## config.mk

```make
export PLATFORM = ihp-sg13g2
export DESIGN_NAME = load_store_unit
export DESIGN_NICKNAME = d
export VERILOG_FILES = /design/src/rtl/lsu_pkg.sv /design/src/rtl/load_extend.sv /design/src/rtl/load_store_unit.sv
export SDC_FILE = /design/constraint.sdc
export NUM_CORES = 1
export LEC_CHECK = 0
export ABC_AREA = 1
export BUFFER_PORTS_ARGS = -buffer_cell sg13g2_buf_2
export CELL_PAD_IN_SITES_DETAIL_PLACEMENT = 1
export CELL_PAD_IN_SITES_GLOBAL_PLACEMENT = 1
export CORE_ASPECT_RATIO = 1.75
export CORE_MARGIN = 25
export CORE_UTILIZATION = 44
export DETAILED_ROUTE_END_ITERATION = 16
export PLACE_DENSITY = 0.87
export SETUP_SLACK_MARGIN = 0.2
export SLEW_MARGIN = 20
export SYNTH_ARGS = -nofsm -noshare
export SYNTH_HDL_FRONTEND = slang
export SYNTH_HIERARCHICAL = 1
export SYNTH_SLANG_ARGS = --single-unit
```

## constraint.sdc

```tcl
create_clock -name clk -period 2.15 [get_ports clk]
set_input_delay 0.43 -clock clk [delete_from_list [all_inputs] [get_ports clk]]
set_output_delay 0.43 -clock clk [all_outputs]
set_load 0.01 [all_outputs]
```

## src/rtl/lsu_pkg.sv

```systemverilog
// Shared constants, state encoding and small decode helpers for the load/store unit.
package lsu_pkg;

  // RV32 load/store funct3 encodings
  localparam logic [2:0] F3_B  = 3'b000;
  localparam logic [2:0] F3_H  = 3'b001;
  localparam logic [2:0] F3_W  = 3'b010;
  localparam logic [2:0] F3_BU = 3'b100;
  localparam logic [2:0] F3_HU = 3'b101;

  // memory controller instr_mode encodings
  localparam logic [1:0] MODE_WORD = 2'b00;
  localparam logic [1:0] MODE_BYTE = 2'b01;
  localparam logic [1:0] MODE_HALF = 2'b10;

  typedef enum logic [1:0] {
    IDLE  = 2'b00,
    ISSUE = 2'b01,
    WAIT  = 2'b10,
    RESP  = 2'b11
  } lsu_state_t;

  // access size is carried in funct3[1:0]; funct3[2] only selects unsigned loads
  function automatic logic [1:0] f3_to_mode(input logic [2:0] f3);
    logic [1:0] mode;
    case (f3[1:0])
      2'b00:   mode = MODE_BYTE;
      2'b01:   mode = MODE_HALF;
      default: mode = MODE_WORD;
    endcase
    return mode;
  endfunction

  function automatic logic f3_legal(input logic we, input logic [2:0] f3);
    logic ok;
    if (we) ok = (f3 == F3_B) || (f3 == F3_H) || (f3 == F3_W);
    else    ok = (f3 == F3_B) || (f3 == F3_H) || (f3 == F3_W) ||
                 (f3 == F3_BU) || (f3 == F3_HU);
    return ok;
  endfunction

endpackage

```

## src/rtl/load_extend.sv

```systemverilog
// Sign/zero extension of zero-filled controller read data.
// Ports: i_funct3 - load funct3; i_data - raw controller data (low bytes valid);
//        o_data_c - extended result (combinational).
module load_extend
  import lsu_pkg::*;
(
  input  logic [2:0]  i_funct3,
  input  logic [31:0] i_data,
  output logic [31:0] o_data_c
);

  always_comb begin
    o_data_c = i_data;
    case (i_funct3)
      F3_B:    o_data_c = {{24{i_data[7]}}, i_data[7:0]};
      F3_BU:   o_data_c = {24'h0, i_data[7:0]};
      F3_H:    o_data_c = {{16{i_data[15]}}, i_data[15:0]};
      F3_HU:   o_data_c = {16'h0, i_data[15:0]};
      default: o_data_c = i_data;
    endcase
  end

endmodule

```

## src/rtl/load_store_unit.sv

```systemverilog
// Load/store unit: validates one core request, drives the memory controller,
// waits for its done pulse (with timeout) and returns a one-cycle response.
// Ports: clk/rst_n (sync active-low); req_* core request channel;
//        resp_* one-cycle response; mem_* memory controller interface.
module load_store_unit
  import lsu_pkg::*;
#(
  parameter int unsigned TIMEOUT_CYCLES = 15,
  parameter int unsigned ADDR_W         = 24
) (
  input  logic              clk,
  input  logic              rst_n,
  input  logic              req_valid,
  output logic              req_ready,
  input  logic              req_we,
  input  logic [2:0]        req_funct3,
  input  logic [ADDR_W-1:0] req_addr,
  input  logic [31:0]       req_wdata,
  output logic              resp_valid,
  output logic [31:0]       resp_rdata,
  output logic              resp_misaligned,
  output logic              resp_fault,
  output logic              mem_enable,
  output logic              mem_we,
  output logic [ADDR_W-1:0] mem_addr,
  output logic [31:0]       mem_wdata,
  output logic [1:0]        mem_instr_mode,
  input  logic [31:0]       mem_rdata,
  input  logic              mem_op_r
);

  localparam int unsigned CNT_W = $clog2(TIMEOUT_CYCLES + 1);

  lsu_state_t       r_state;
  logic [CNT_W-1:0] r_cnt;
  logic [2:0]       r_funct3;

  logic        w_legal;
  logic        w_misaligned;
  logic [1:0]  w_mode;
  logic [31:0] w_ext;

  // request decode, only meaningful while IDLE
  always_comb begin
    w_legal      = f3_legal(req_we, req_funct3);
    w_mode       = f3_to_mode(req_funct3);
    w_misaligned = 1'b0;
    if (w_legal) begin
      if (w_mode == MODE_HALF)      w_misaligned = req_addr[0];
      else if (w_mode == MODE_WORD) w_misaligned = (req_addr[1:0] != 2'b00);
    end
  end

  load_extend u_ext (
    .i_funct3 (r_funct3),
    .i_data   (mem_rdata),
    .o_data_c (w_ext)
  );

  // control FSM; all outputs registered
  always_ff @(posedge clk) begin
    if (!rst_n) begin
      r_state         <= IDLE;
      r_cnt           <= '0;
      r_funct3        <= 3'b000;
      req_ready       <= 1'b1;
      resp_valid      <= 1'b0;
      resp_rdata      <= 32'h0;
      resp_misaligned <= 1'b0;
      resp_fault      <= 1'b0;
      mem_enable      <= 1'b0;
      mem_we          <= 1'b0;
      mem_addr        <= '0;
      mem_wdata       <= 32'h0;
      mem_instr_mode  <= 2'b00;
    end else begin
      mem_enable <= 1'b0;
      resp_valid <= 1'b0;
      case (r_state)
        IDLE: begin
          if (req_valid) begin
            req_ready <= 1'b0;
            r_funct3  <= req_funct3;
            if (!w_legal || w_misaligned) begin
              // rejected without touching the controller
              r_state         <= RESP;
              resp_valid      <= 1'b1;
              resp_rdata      <= 32'h0;
              resp_fault      <= !w_legal;
              resp_misaligned <= w_misaligned;
            end else begin
              // mem_* stay frozen until the response; controller samples late
              r_state        <= ISSUE;
              mem_enable     <= 1'b1;
              mem_we         <= req_we;
              mem_addr       <= req_addr;
              mem_wdata      <= req_wdata;
              mem_instr_mode <= w_mode;
            end
          end
        end
        ISSUE: begin
          r_cnt   <= '0;
          r_state <= WAIT;
        end
        WAIT: begin
          // done pulse takes priority over a coincident timeout
          if (mem_op_r) begin
            r_state         <= RESP;
            resp_valid      <= 1'b1;
            resp_rdata      <= mem_we ? 32'h0 : w_ext;
            resp_fault      <= 1'b0;
            resp_misaligned <= 1'b0;
          end else if (r_cnt == CNT_W'(TIMEOUT_CYCLES - 1)) begin
            r_state         <= RESP;
            resp_valid      <= 1'b1;
            resp_rdata      <= 32'h0;
            resp_fault      <= 1'b1;
            resp_misaligned <= 1'b0;
          end else begin
            r_cnt <= r_cnt + CNT_W'(1);
          end
        end
        RESP: begin
          r_state         <= IDLE;
          req_ready       <= 1'b1;
          resp_rdata      <= 32'h0;
          resp_fault      <= 1'b0;
          resp_misaligned <= 1'b0;
        end
        default: r_state <= IDLE;
      endcase
    end
  end

endmodule

```

# Word-level counts from Yosys, hierarchy flattened
# Index checks and enable logic that the tools add are counted.
# word_totals
ff_bits	105
latchBits	0
ram_bits	0
romBits	0
output_inout_bits	96
wordCells	93
mem_count	0
# classes
n_addsub	1
mul	0
div	0
n_lt_le_gt_ge	0
eq_ne	18
shift	0
muxes	38
n_bitwise	1
reduce_logical	22
# ops
operator	n
32-bit 2-to-1 mux	5
32-bit case mux with 4 select lines	1
32-bit case mux with 3 select lines	1
1-bit 2-to-1 mux	18
3-bit equality test (second input constant)	4
3-bit AND reduction	3
2-bit 2-to-1 mux	4
4-bit 2-to-1 mux	2
2-bit inequality test (second input constant)	4
2-bit case mux with 4 select lines	1
4-bit case mux with 2 select lines	1
2-bit equality test (second input constant)	3
3-bit by 1-bit equality test with 1-bit output (second input constant)	2
2-bit logical NOT	3
3-bit logical NOT	2
1-bit case mux with 3 select lines	2
2-bit AND reduction	3
2-bit nonzero test	3
1-bit logical OR	5
4-bit by 1-bit adder with 4-bit output (second input constant)	1
2-bit by 1-bit equality test with 1-bit output (second input constant)	2
4-bit equality test (second input constant)	1
1-bit case mux with 2 select lines	2
2-bit case mux with 2 select lines	1
6 further kinds	6

# Longest topological paths before layout
# Gate-level depths: netlist of the first run.
# depth
word_depth	11
ltp_mapped	11
mapped_depth_nobuf	9

# Cells and area by module
# The synthesis of the first run kept the hierarchy.
# by_module_without_submodules
mod	instances	cells_each	area_per_inst_um2	seq_area_each_um2
load_store_unit	1	565	9621.8	5143.8
load_extend	1	69	586.1	0.0

# Least setup slack after synthesis of the first run
# Ideal clock, no wire load.
# synth_timing
path_kind	input to register
startpoint	input port mem_op_r
endpoint	register resp_fault
arrival_ns	1.088
slack_ns	0.944
cell_stages	10
path_buffers	3
path_cell_list	nor2_1 -> nand2_1 -> nor2_2 -> nor3_2 -> buf_8 -> nand2_2 -> buf_8 -> buf_16 -> nand2b_2 -> nor2b_1
# synth_via
elab_chain_cells	2
# synth_rtl
item	line	source
start, declared	load_store_unit.sv:29	input logic mem_op_r
3-bit inequality test (no line) / 1-bit 2-to-1 mux (equally long branches)	n/a	
4-bit AND reduction (no line) / 1-bit case mux with 3 select lines (equally long branches)	n/a	
end signal, assigned	load_store_unit.sv:89	resp_fault <= !w_legal;
end, declared	load_store_unit.sv:22	output logic resp_fault,
# Parallel ways exist; a longest one is shown, timed or not.
# A chain may end at the register's enable or synchronous reset.

# Worst setup path in the final report of the first run
# layout_timing
startpoint	register r_state[0]
endpoint	register resp_rdata[3]
# layout_via
elab_chain_cells	3
# layout_rtl
item	line	source
start, declared	load_store_unit.sv:34	lsu_state_t r_state;
start signal, assigned	load_store_unit.sv:63	r_state <= IDLE;
start signal, assigned	load_store_unit.sv:86	r_state <= RESP;
start signal, assigned	load_store_unit.sv:93	r_state <= ISSUE;
2-bit equality test / 2-bit logical NOT (equally long branches)	load_store_unit.sv:79	case (r_state)
3-bit inequality test (no line), or another cell as far along	n/a	
4-bit AND reduction (no line)	n/a	
end signal, assigned	load_store_unit.sv:111	resp_rdata <= mem_we ? 32'h0 : w_ext;
end, declared	load_store_unit.sv:20	output logic [31:0] resp_rdata,
# Parallel ways exist; a longest one is shown, timed or not.

==> impl_metrics.tcl, run 1 <==
set metrics [dict create \
    status "finished with violations" \
    antenna_left 0 \
    drt_iter0_markers 284 \
    cp_max_fo 8 \
    dieArea_um2 41530 \
    hold_class "flip-flop to flip-flop" \
    cp_top_family "simple AND/OR/NAND/NOR gates" \
    clkSinkCount 105 \
    clk_latency_ns 0.30 \
    netlist_top_cells_area "dfrbpq_1 (50%), nand2_1 (9.0%), o21ai_1 (5.8%)" \
    violations "max-fanout violations" \
    max-cap-violations 0 \
    finalHoldViolations 0 \
    ir_drop_v 0.004665 \
    avgSynthCellArea_um2 16.10 \
    ys_types 25 \
    finish.instance_area_um2 13000 \
    cts_buffers 17 \
    placed_area_um2 12220 \
    cpMostUsedCell "buf_1" \
    switching_share_pct 19.97 \
    cts_resized 0 \
    rows 52 \
    crit_chain "nor2_1 > nand2_1 > nor2_2 > nor3_2 > buf_1 > buf_1 > buf_1 > nand3_1 > nand2_1 > nor2b_1" \
    critPathSlowestCell "dfrbpq_1" \
    dieWidth_um 165.1 \
    use_metal4_pct 0.06537 \
    grt.metal2_usage_pct 19.32 \
    port-buffer-count 191 \
    post_drt_wl_per_cell_um 25.70 \
    setup_viol 0 \
    start_util_pct 45.46 \
    worst_pin_slew_ns 0.3579 \
    grt_pass1_wl_um 36960 \
    synth_top_area_share_pct 50.39 \
    num_vias 4756 \
    slew_headroom_pct 85.73 \
    die_y_um 251.5 \
    clk_pin_slew_ns 0.03 \
    fin_crit_ns 1.460 \
    area.growth.synth_to_final_pct 27.39 \
    grt_pass1_vias 5217 \
    finClkSkew_ns 0.004812 \
    report.final.slew_viol_count 0 \
    ios 192 \
    via_per_inst 4.934 \
    grt_max_degree 17 \
    r2r_slack_ns 0.69 \
    clock_path_buffers 2 \
    antenna_found_initial 0 \
    layout_setup_ws_ns 0.6904 \
    grt_usage_pct 8.127 \
    crit_arrival_ns 1.64 \
    cts_setup_buffers 0 \
    fmax_mhz 685.1 \
    cts_hold_buf 0 \
    clock_power_share_pct 30.9 \
    cts_root_buf "buf_8" \
    num-fill-cells 1611 \
    grt-ovfl-total 0 \
    seq_area_frac_synth_pct 50.39 \
    rsz0062_at_grt "no" \
    core-area_um2 22460 \
    yosys.area.top_type "dfrbpq_1" \
    final_cell_mix "buf_2 (200), nand2_1 (127), dfrbpq_1 (105), tiehi (105), inv_1 (74)" \
    mostFrequentLayoutCell "buf_2" \
    synth-seq-cells 105 \
    crit_required_ns 2.34 \
    ctsHtreeMaxLevel 4 \
    area.sequential_um2 5144 \
    post-route-drc-count 0 \
    antenna_cells 0 \
    nWellTaps 0 \
    grt_busiest_layer "Metal2" \
    gp_congestion 0.5771 \
    place_ws_ns 0.4059 \
    crit_path_end_kind "flip-flop" \
    power_per_cell_area_nw_per_um2 424.7 \
    grt_use_metal3_pct 13.68 \
    wl_metal4_um 321 \
    synth_area_um2 10210 \
    metal3_length_um 11980 \
    p_leak_nw 562.1 \
    min_period_over_period_pct 67.89 \
    drv_fanout 1 \
    fin_setup_tns_ns 0 \
    dp_hpwl_um 20560 \
    dr.pass1.iters 4 \
    start_kind "flip-flop" \
    synth-warning-count 4 \
    cts_tree "built" \
    critPathMaxStageDelay_ns 0.26 \
    multi_input_area_um2 3707 \
    synthCells 634 \
    drt-metal2-wl_um 12480 \
    totalWireLength_um 24780 \
    share_seq_of_total_power_pct 53.4 \
    nNetsFinal 1055 \
    crit_buf_inv 3 \
    internal-power_mw 4.419 \
    drive_gt1_share_pct 29.67 \
    timing_worst_setup_path_type "flip-flop to flip-flop" \
    p_sw_mw 1.103 \
    power_frac_comb_pct 15.7 \
]
-- state kept, by name, summed over array words and instances, names as in the netlist --
| register | cells |
|---|---|
| resp_fault | 1 |
| mem_enable | 1 |
| mem_wdata | 32 |
| r_funct3 | 3 |
| resp_misaligned | 1 |
| mem_addr | 24 |
| mem_we | 1 |
| r_state | 2 |
| mem_instr_mode | 2 |
| resp_rdata | 32 |
| resp_valid | 1 |
| req_ready | 1 |
| r_cnt | 4 |
-- stage by stage --
| stage | utilization, % | hold slack (ns) | instances | power [mW] |
|---|---|---|---|---|
| after floorplan | - | 0.2623 | 738 | 3.623 |
| after global routing | 57.91 | 0.3026 | 964 | 5.749 |
| final | 57.91 | 0.2833 | 964 | 5.523 |
| after global placement | 54.40 | 0.2744 | 940 | 3.819 |
| after detailed placement | 54.40 | 0.2781 | 940 | 3.842 |
| after CTS | 57.91 | 0.2871 | 964 | 5.576 |
-- cells in the mapped netlist (all sizes together) --
cell,instances
inv,71
nand3b,1
a21oi,65
nor2b,36
nand2b,34
a21o,1
nand3,37
tiehi,1
buf,52
nor3,5
nand2,141
dfrbpq,105
o21ai,65
nor2,20
-- cell families (layout without fill, tap and decap cells) --
family	Yosys count	in the layout	synth area share (%)
flops	105	105	50.39
compound gates	131	131	12.32
other cells	1	105	0.07110
simple gates	274	274	24.00
buf+inv	123	349	13.22
-- routing by layer --
metal,vias to the layer above,part of all wire (%)
Metal1,2629,-
Metal3,52,48
Metal2,2075,50
Metal5,-,0
Metal4,0,1.3
-- power groups by stage --
stage	sequential (mW)	clock (mW)	combinational (mW)
3_3_place_gp	2.97	0	0.847
2_1_floorplan	2.99	0	0.629
4_1_cts	2.95	1.75	0.877
5_1_grt	2.97	1.81	0.970
6_report	2.95	1.70	0.868
3_5_place_dp	2.98	0	0.865
-- final cells by class --
class	count	area share, %
Sequential cell	105	39.56
Multi-Input combinational cell	405	28.51
Timing Repair Buffer	254	16.97
Tie cell	105	5.860
Clock buffer	17	5.763
Inverter	71	3.056
Clock inverter	7	0.2930
-- worst min-delay path: cells and delay by family, from the launching register on --
kind                   cells  cell delay, ns
DFF                        1            0.17
AOI/OAI and AO/OA          1            0.05
buffers and inverters      1            0.03
-- worst paths after layout --
kind / from / endpoint / depth (start not counted)
setup / recovery: r_state[0]$_SDFFE_PN0P_ / resp_rdata[3]$_SDFFE_PN0P_ / 10
setup reg to reg: r_state[0]$_SDFFE_PN0P_ / resp_rdata[3]$_SDFFE_PN0P_ / 10
hold / removal: mem_wdata[9]$_SDFFE_PN0P_ / mem_wdata[9]$_SDFFE_PN0P_ / 2
hold reg to reg: mem_wdata[9]$_SDFFE_PN0P_ / mem_wdata[9]$_SDFFE_PN0P_ / 2
Power figures use the tool's default switching activity.
==> run 2: changes to the inputs <==
CORE_UTILIZATION = 41   (was 44)
PLACE_DENSITY = 0.82   (was 0.87)
clock period = 1.4 ns   (was 2.15 ns; I/O delays follow)
==> run 2 against run 1 <==
Wire length increased by 18%; the run still ends with max-fanout violations unresolved; clock-buffer cell count unchanged; critical path type unchanged; sequential share of layout area decreased by 4.1 points; cell area increased by 12%.
==> impl_metrics.tcl, run 2 (synthesis results as in run 1) <==
set metrics [dict create \
    drive_gt1_share_pct 33.82 \
    report.final.slew_viol_count 0 \
    finish.instance_area_um2 14510 \
    rsz0062_at_grt "yes" \
    crit_required_ns 1.57 \
    p_leak_nw 599.7 \
    final_cell_mix "buf_2 (202), nand2_1 (123), tiehi (105)" \
    crit_arrival_ns 1.52 \
    clock_power_share_pct 30.0 \
    cts_hold_buf 0 \
    via_per_inst 5.108 \
    post_drt_wl_per_cell_um 28.66 \
    timing_worst_setup_path_type "flip-flop to flip-flop" \
    ios 192 \
    placed_area_um2 12460 \
    clk_pin_slew_ns 0.03 \
    area.growth.synth_to_final_pct 42.18 \
    p_sw_mw 1.881 \
    grt_pass1_wl_um 38370 \
    dr.pass1.iters 4 \
    ctsHtreeMaxLevel 4 \
    antenna_found_initial 0 \
    critPathMaxStageDelay_ns 0.19 \
    finClkSkew_ns 0.007315 \
    switching_share_pct 21.03 \
    setup_viol 0 \
    dp_hpwl_um 21050 \
    cts_root_buf "buf_8" \
    crit_chain "nor2_2 > nand2_2 > buf_2 > inv_4 > nand3_1 > buf_2 > buf_16 > buf_1 > buf_16 > buf_8 > o21ai_1 > a21oi_1" \
    dieWidth_um 169.3 \
    crit_buf_inv 7 \
    metal3_length_um 12960 \
    totalWireLength_um 29320 \
    fin_setup_tns_ns 0 \
    drt_iter0_markers 289 \
    crit_path_end_kind "flip-flop" \
    grt_max_degree 17 \
    final_util_pct 59.97 \
    core-area_um2 24200 \
    antenna_left 0 \
    grt-ovfl-total 0 \
    nWellTaps 0 \
    reg_top3 "mem_wdata x32, resp_rdata x32, mem_addr x24" \
    mostFrequentLayoutCell "buf_2" \
    cts_tree "built" \
    finalHoldViolations 0 \
    share_seq_of_total_power_pct 50.8 \
    nNetsFinal 1114 \
    grt_usage_pct 7.988 \
    post-route-drc-count 0 \
    total_power_mw 8.945 \
    top_layer_used "Metal4" \
    worst_pin_slew_ns 0.2312 \
    grt_pass1_vias 5295 \
    antenna_cells 0 \
    fin_crit_ns 1.348 \
    ir_drop_v 0.01258 \
    hold_class "primary input to flip-flop" \
    power_per_cell_area_nw_per_um2 616.3 \
    gp_congestion 0.5792 \
    hold_slack_ns 0.1608 \
    drv_fanout 1 \
    cts_buffers 17 \
    start_kind "flip-flop" \
    start_util_pct 42.18 \
    drt-metal2-wl_um 15980 \
    internal-power_mw 7.063 \
    status "finished with violations" \
    clkSinkCount 105 \
    fmax_mhz 742.0 \
    num_vias 5225 \
    port-buffer-count 191 \
    wl_metal4_um 378 \
    clock_path_buffers 2 \
    violations "max-fanout violations" \
    rows 54 \
    critPathSlowestCell "dfrbpq_2" \
    max-cap-violations 0 \
    die_y_um 258.7 \
    dieArea_um2 43800 \
    slew_headroom_pct 90.78 \
    min_period_over_period_pct 96.26 \
    clk_latency_ns 0.30 \
    cp_top_family "buffers and inverters" \
    cp_max_fo 7 \
    power_frac_comb_pct 19.2 \
]
run 2: changes by cell type in the layout (fill, tap and decap cells not counted), moves of 2 or more:
cell,delta
buf_8,+22
buf_16,+16
buf_4,+10
buf_1,+9
nand2_1,-4
nand2_2,+4
dfrbpq_1,-3
dfrbpq_2,+3
buf_2,+2
run 2: worst register-to-register path: stages, from the launching register on:
cell	delay [ns]
dfrbpq_2	0.19
nor2_2	0.08
nand2_2	0.07
buf_2	0.09
inv_4	0.03
nand3_1	0.10
buf_2	0.12
buf_16	0.09
buf_1	0.10
buf_16	0.09
buf_8	0.08
o21ai_1	0.12
a21oi_1	0.07
run 2: what timing repair did:
action | CTS | global route
gates resized for setup | 16 | 93
setup endpoints to repair | 67 | 79
cloned | 0 | 0
setup buffers | 17 | 25
pin swaps | 6 | 21
run 2: power groups by stage:
stage / registers, mW / clock network (mW) / logic [mW]
2_1_floorplan: 4.60 / 0 / 0.966
3_3_place_gp: 4.58 / 0 / 1.34
3_5_place_dp: 4.58 / 0 / 1.37
4_1_cts: 4.54 / 2.71 / 1.44
5_1_grt: 4.57 / 2.84 / 1.88
6_report: 4.54 / 2.69 / 1.72
run 2: path summary, 6_finish.rpt:
| path | startpoint | endpoint | slack, ns | cells past startpoint |
|---|---|---|---|---|
| worst max-delay path | r_state[1]$_SDFFE_PN0P_ | mem_wdata[20]$_SDFFE_PN0P_ | 0.05 | 12 |
| worst min-delay path | req_funct3[0] | mem_instr_mode[1]$_SDFFE_PN0P_ | 0.16 | 3 |
| worst max register to register | r_state[1]$_SDFFE_PN0P_ | mem_wdata[20]$_SDFFE_PN0P_ | 0.05 | 12 |
| worst min register to register | mem_wdata[16]$_SDFFE_PN0P_ | mem_wdata[16]$_SDFFE_PN0P_ | 0.29 | 2 |
run 2: per-stage QoR:
step | instances | worst slack [ns]
after floorplan | 738 | 0.3443
after global placement | 954 | 0.06024
after detailed placement | 957 | -0.2057
after CTS | 998 | 0.1925
after global routing | 1023 | -0.01828
final | 1023 | 0.05236
run 2: metal layers:
layer | vias up | GRT usage (%)
Metal1 | 2742 | -
Metal2 | 2419 | 19.14
Metal3 | 64 | 13.41
Metal4 | 0 | 0
Metal5 | - | 0
run 2: area by class of cell:
class,instances,area [µm²]
clock inverters,7,38.10
repair buffers,313,3680
tie cells,105,762.0
inverters,71,397.4
flip-flops and latches,105,5149
clock buffers,17,749.3
fillers,1688,9687
multi-input cells,405,3738
==> run 3: changes to the inputs <==
ABC_AREA = default   (was 1)
CORE_UTILIZATION = 40   (was 41)
PLACE_DENSITY = 0.81   (was 0.82)
==> run 3 against run 2 <==
The flow still finishes with violations (max-fanout violations); critical endpoint is now mem_wdata[23]$_SDFFE_PN0P_; clock skew increased by 0.0070 ns; die area decreased by 5.2%; combinational power decreased by 51%; largest power group unchanged.
==> impl_metrics.tcl, run 3 <==
set metrics [dict create \
    ctsHtreeMaxLevel 4 \
    post-route-drc-count 0 \
    power_frac_comb_pct 10.8 \
    synth-seq-cells 105 \
    synth_area_um2 9272 \
    cp_top_family "buffers and inverters" \
    nWellTaps 0 \
    cts_buffers 17 \
    rsz0062_at_grt "yes" \
    timing_worst_setup_path_type "primary input to flip-flop" \
    power_per_cell_area_nw_per_um2 594.0 \
    antenna_cells 0 \
    num-fill-cells 1549 \
    reg_top3 "mem_wdata x32, resp_rdata x32, mem_addr x24" \
    ir_drop_v 0.007387 \
    wl_metal4_um 218 \
    via_per_inst 5.495 \
    hold_slack_ns 0.1546 \
    slew_headroom_pct 86.23 \
    num_vias 4836 \
    setup_viol 0 \
    crit_buf_inv 4 \
    internal-power_mw 6.330 \
    nNetsFinal 971 \
    crit_required_ns 1.56 \
    synthFlopType "dfrbpq_1" \
    metal3_length_um 11700 \
    share_seq_of_total_power_pct 55.4 \
    cts_tree "built" \
    violations "max-fanout violations" \
    crit_arrival_ns 1.34 \
    crit_chain "buf_2 > a221oi_1 > buf_1 > or2_2 > buf_4 > buf_2 > nand3_1 > a21oi_2" \
    antenna_left 0 \
    finClkSkew_ns 0.01431 \
    drt_iter0_markers 271 \
    cts_root_buf "buf_8" \
    clock_power_share_pct 33.8 \
    synthCells 525 \
    die_y_um 251.4 \
    grt_pass1_wl_um 38250 \
    ys_top_cells_by_count "dfrbpq_1 (105), a21oi_1 (69), o21ai_1 (64)" \
    critPathMaxStageDelay_ns 0.23 \
    ios 192 \
    dieArea_um2 41500 \
    rows 52 \
    synth_top_area_share_pct 55.48 \
    ys_types 31 \
    clkSinkCount 105 \
    p_leak_nw 580.3 \
    post_drt_wl_per_cell_um 29.92 \
    p_sw_mw 1.385 \
    yosys.area.top_type "dfrbpq_1" \
    final_cell_mix "buf_2 (207), tiehi (105), dfrbpq_1 (103)" \
    dp_hpwl_um 22030 \
    drv_fanout 1 \
    seq_area_frac_synth_pct 55.48 \
    area.growth.synth_to_final_pct 40.10 \
    min_period_over_period_pct 84.35 \
    critPathSlowestCell "a221oi_1" \
    totalWireLength_um 26330 \
    avgSynthCellArea_um2 17.66 \
    cts_hold_buf 0 \
    clk_latency_ns 0.30 \
    total_power_mw 7.716 \
    cpMostUsedCell "buf_2" \
    report.final.slew_viol_count 0 \
    finalHoldViolations 0 \
    port-buffer-count 191 \
    gp_congestion 0.5915 \
    core-area_um2 22460 \
    max-cap-violations 0 \
    start_util_pct 41.29 \
    grt-ovfl-total 0 \
    synth-warning-count 4 \
    mostFrequentLayoutCell "buf_2" \
    dieWidth_um 165.1 \
    crit_path_end_kind "flip-flop" \
    drt-metal2-wl_um 14410 \
    switching_share_pct 17.95 \
    status "finished with violations" \
    worst_pin_slew_ns 0.3453 \
    grt_pass1_vias 5121 \
    drive_gt1_share_pct 29.09 \
    cp_max_fo 8 \
    start_kind "primary input" \
    dr.pass1.iters 4 \
    clk_pin_slew_ns 0.03 \
    antenna_found_initial 0 \
    grt_usage_pct 8.426 \
    hold_class "primary input to flip-flop" \
    clock_path_buffers 2 \
    fin_crit_ns 1.181 \
    grt_max_degree 17 \
    netlist_top_cells_area "dfrbpq_1 (55%), a21o_1 (6.8%), a21oi_1 (6.8%)" \
    synth.most_common_cell "dfrbpq_1" \
    fmax_mhz 846.9 \
]
==> run 3: cell types whose count changed after synthesis, moves of 19 or more <==
| cell | change |
|---|---|
| nand2b_2 | -29 |
| nor2b_1 | -33 |
| inv_1 | -61 |
| buf_1 | +19 |
| nand3_1 | +20 |
| and2_1 | +55 |
| nand2_1 | -115 |
| a21o_1 | +49 |
==> run 3: power by group through the flow <==
stage                     clock network, mW  registers [mW]  logic (mW)
after floorplan                           0            4.32       0.414
after global placement                    0            4.31       0.742
after detailed placement                  0            4.31       0.772
after CTS                              2.66            4.27       0.787
after global routing                   2.76            4.28       0.908
final                                  2.61            4.27       0.836
==> run 3: cell type report <==
class	instances	area, µm²	share of cell area (%)
Sequential cell	105	5147	39.63
Multi-Input combinational cell	356	3580	27.56
Timing Repair Buffer	284	2680	20.63
Tie cell	105	762.0	5.867
Clock buffer	17	749.3	5.769
Clock inverter	7	38.10	0.2933
Inverter	6	32.66	0.2514
==> run 3: metal layers <==
layer / track usage (%) / part of all wire [%]
Metal5: 0 / 0
Metal3: 12.89 / 44
Metal4: 0 / 0.83
Metal2: 21.73 / 55
==> run 3: cell families (layout without fill, tap and decap cells) <==
logic type             count (synthesis)  in the layout  synth area share (%)
multiplexers                          12             12                 2.368
flip-flops                           105            105                 55.48
other                                  1            105               0.07828
AND/OR/NAND/NOR                      155            155                 15.28
buffers and inverters                 63            314                 6.106
AO/OA/AOI/OAI                        189            189                 20.68
==> run 3: path summary, 6_finish.rpt <==
check | startpoint | slack [ns] | endpoint | depth (start not counted)
setup / recovery | req_funct3[2] | 0.22 | mem_wdata[23]$_SDFFE_PN0P_ | 8
hold / removal | req_addr[10] | 0.15 | mem_addr[10]$_SDFFE_PN0P_ | 3
setup reg to reg | r_state[0]$_SDFFE_PN0P_ | 0.24 | resp_rdata[22]$_SDFFE_PN0P_ | 7
hold reg to reg | resp_rdata[17]$_SDFFE_PN0P_ | 0.31 | resp_rdata[17]$_SDFFE_PN0P_ | 1
==> run 3: worst register-to-register path, stage delays in order, from the launching register on <==
cell	delay, ns
dfrbpq_1	0.21
or2_1	0.12
a21o_1	0.12
a221oi_1	0.16
buf_2	0.15
buf_8	0.10
buf_1	0.09
a21o_1	0.10
==> run 3: what timing repair did <==
| item | 4_1_cts | 5_1_grt |
|---|---|---|
| setup endpoints to repair | 38 | 56 |
| setup buffers | 2 | 6 |
| pin swaps | 3 | 7 |
| resized for setup | 10 | 25 |
==> run 3: per-stage QoR <==
stage               setup WS, ns  utilization (%)  cell area [µm²]  instances  setup TNS [ns]
global route              0.1547            57.85            12990        880               0
CTS                       0.1977            57.05            12810        874               0
finish                    0.2192            57.85            12990        880               0
global placement       -0.002966            53.36            11980        848        -0.01689
floorplan                 0.2023                -            10030        629               0
detailed placement       -0.1048            53.36            11980        848         -0.6476
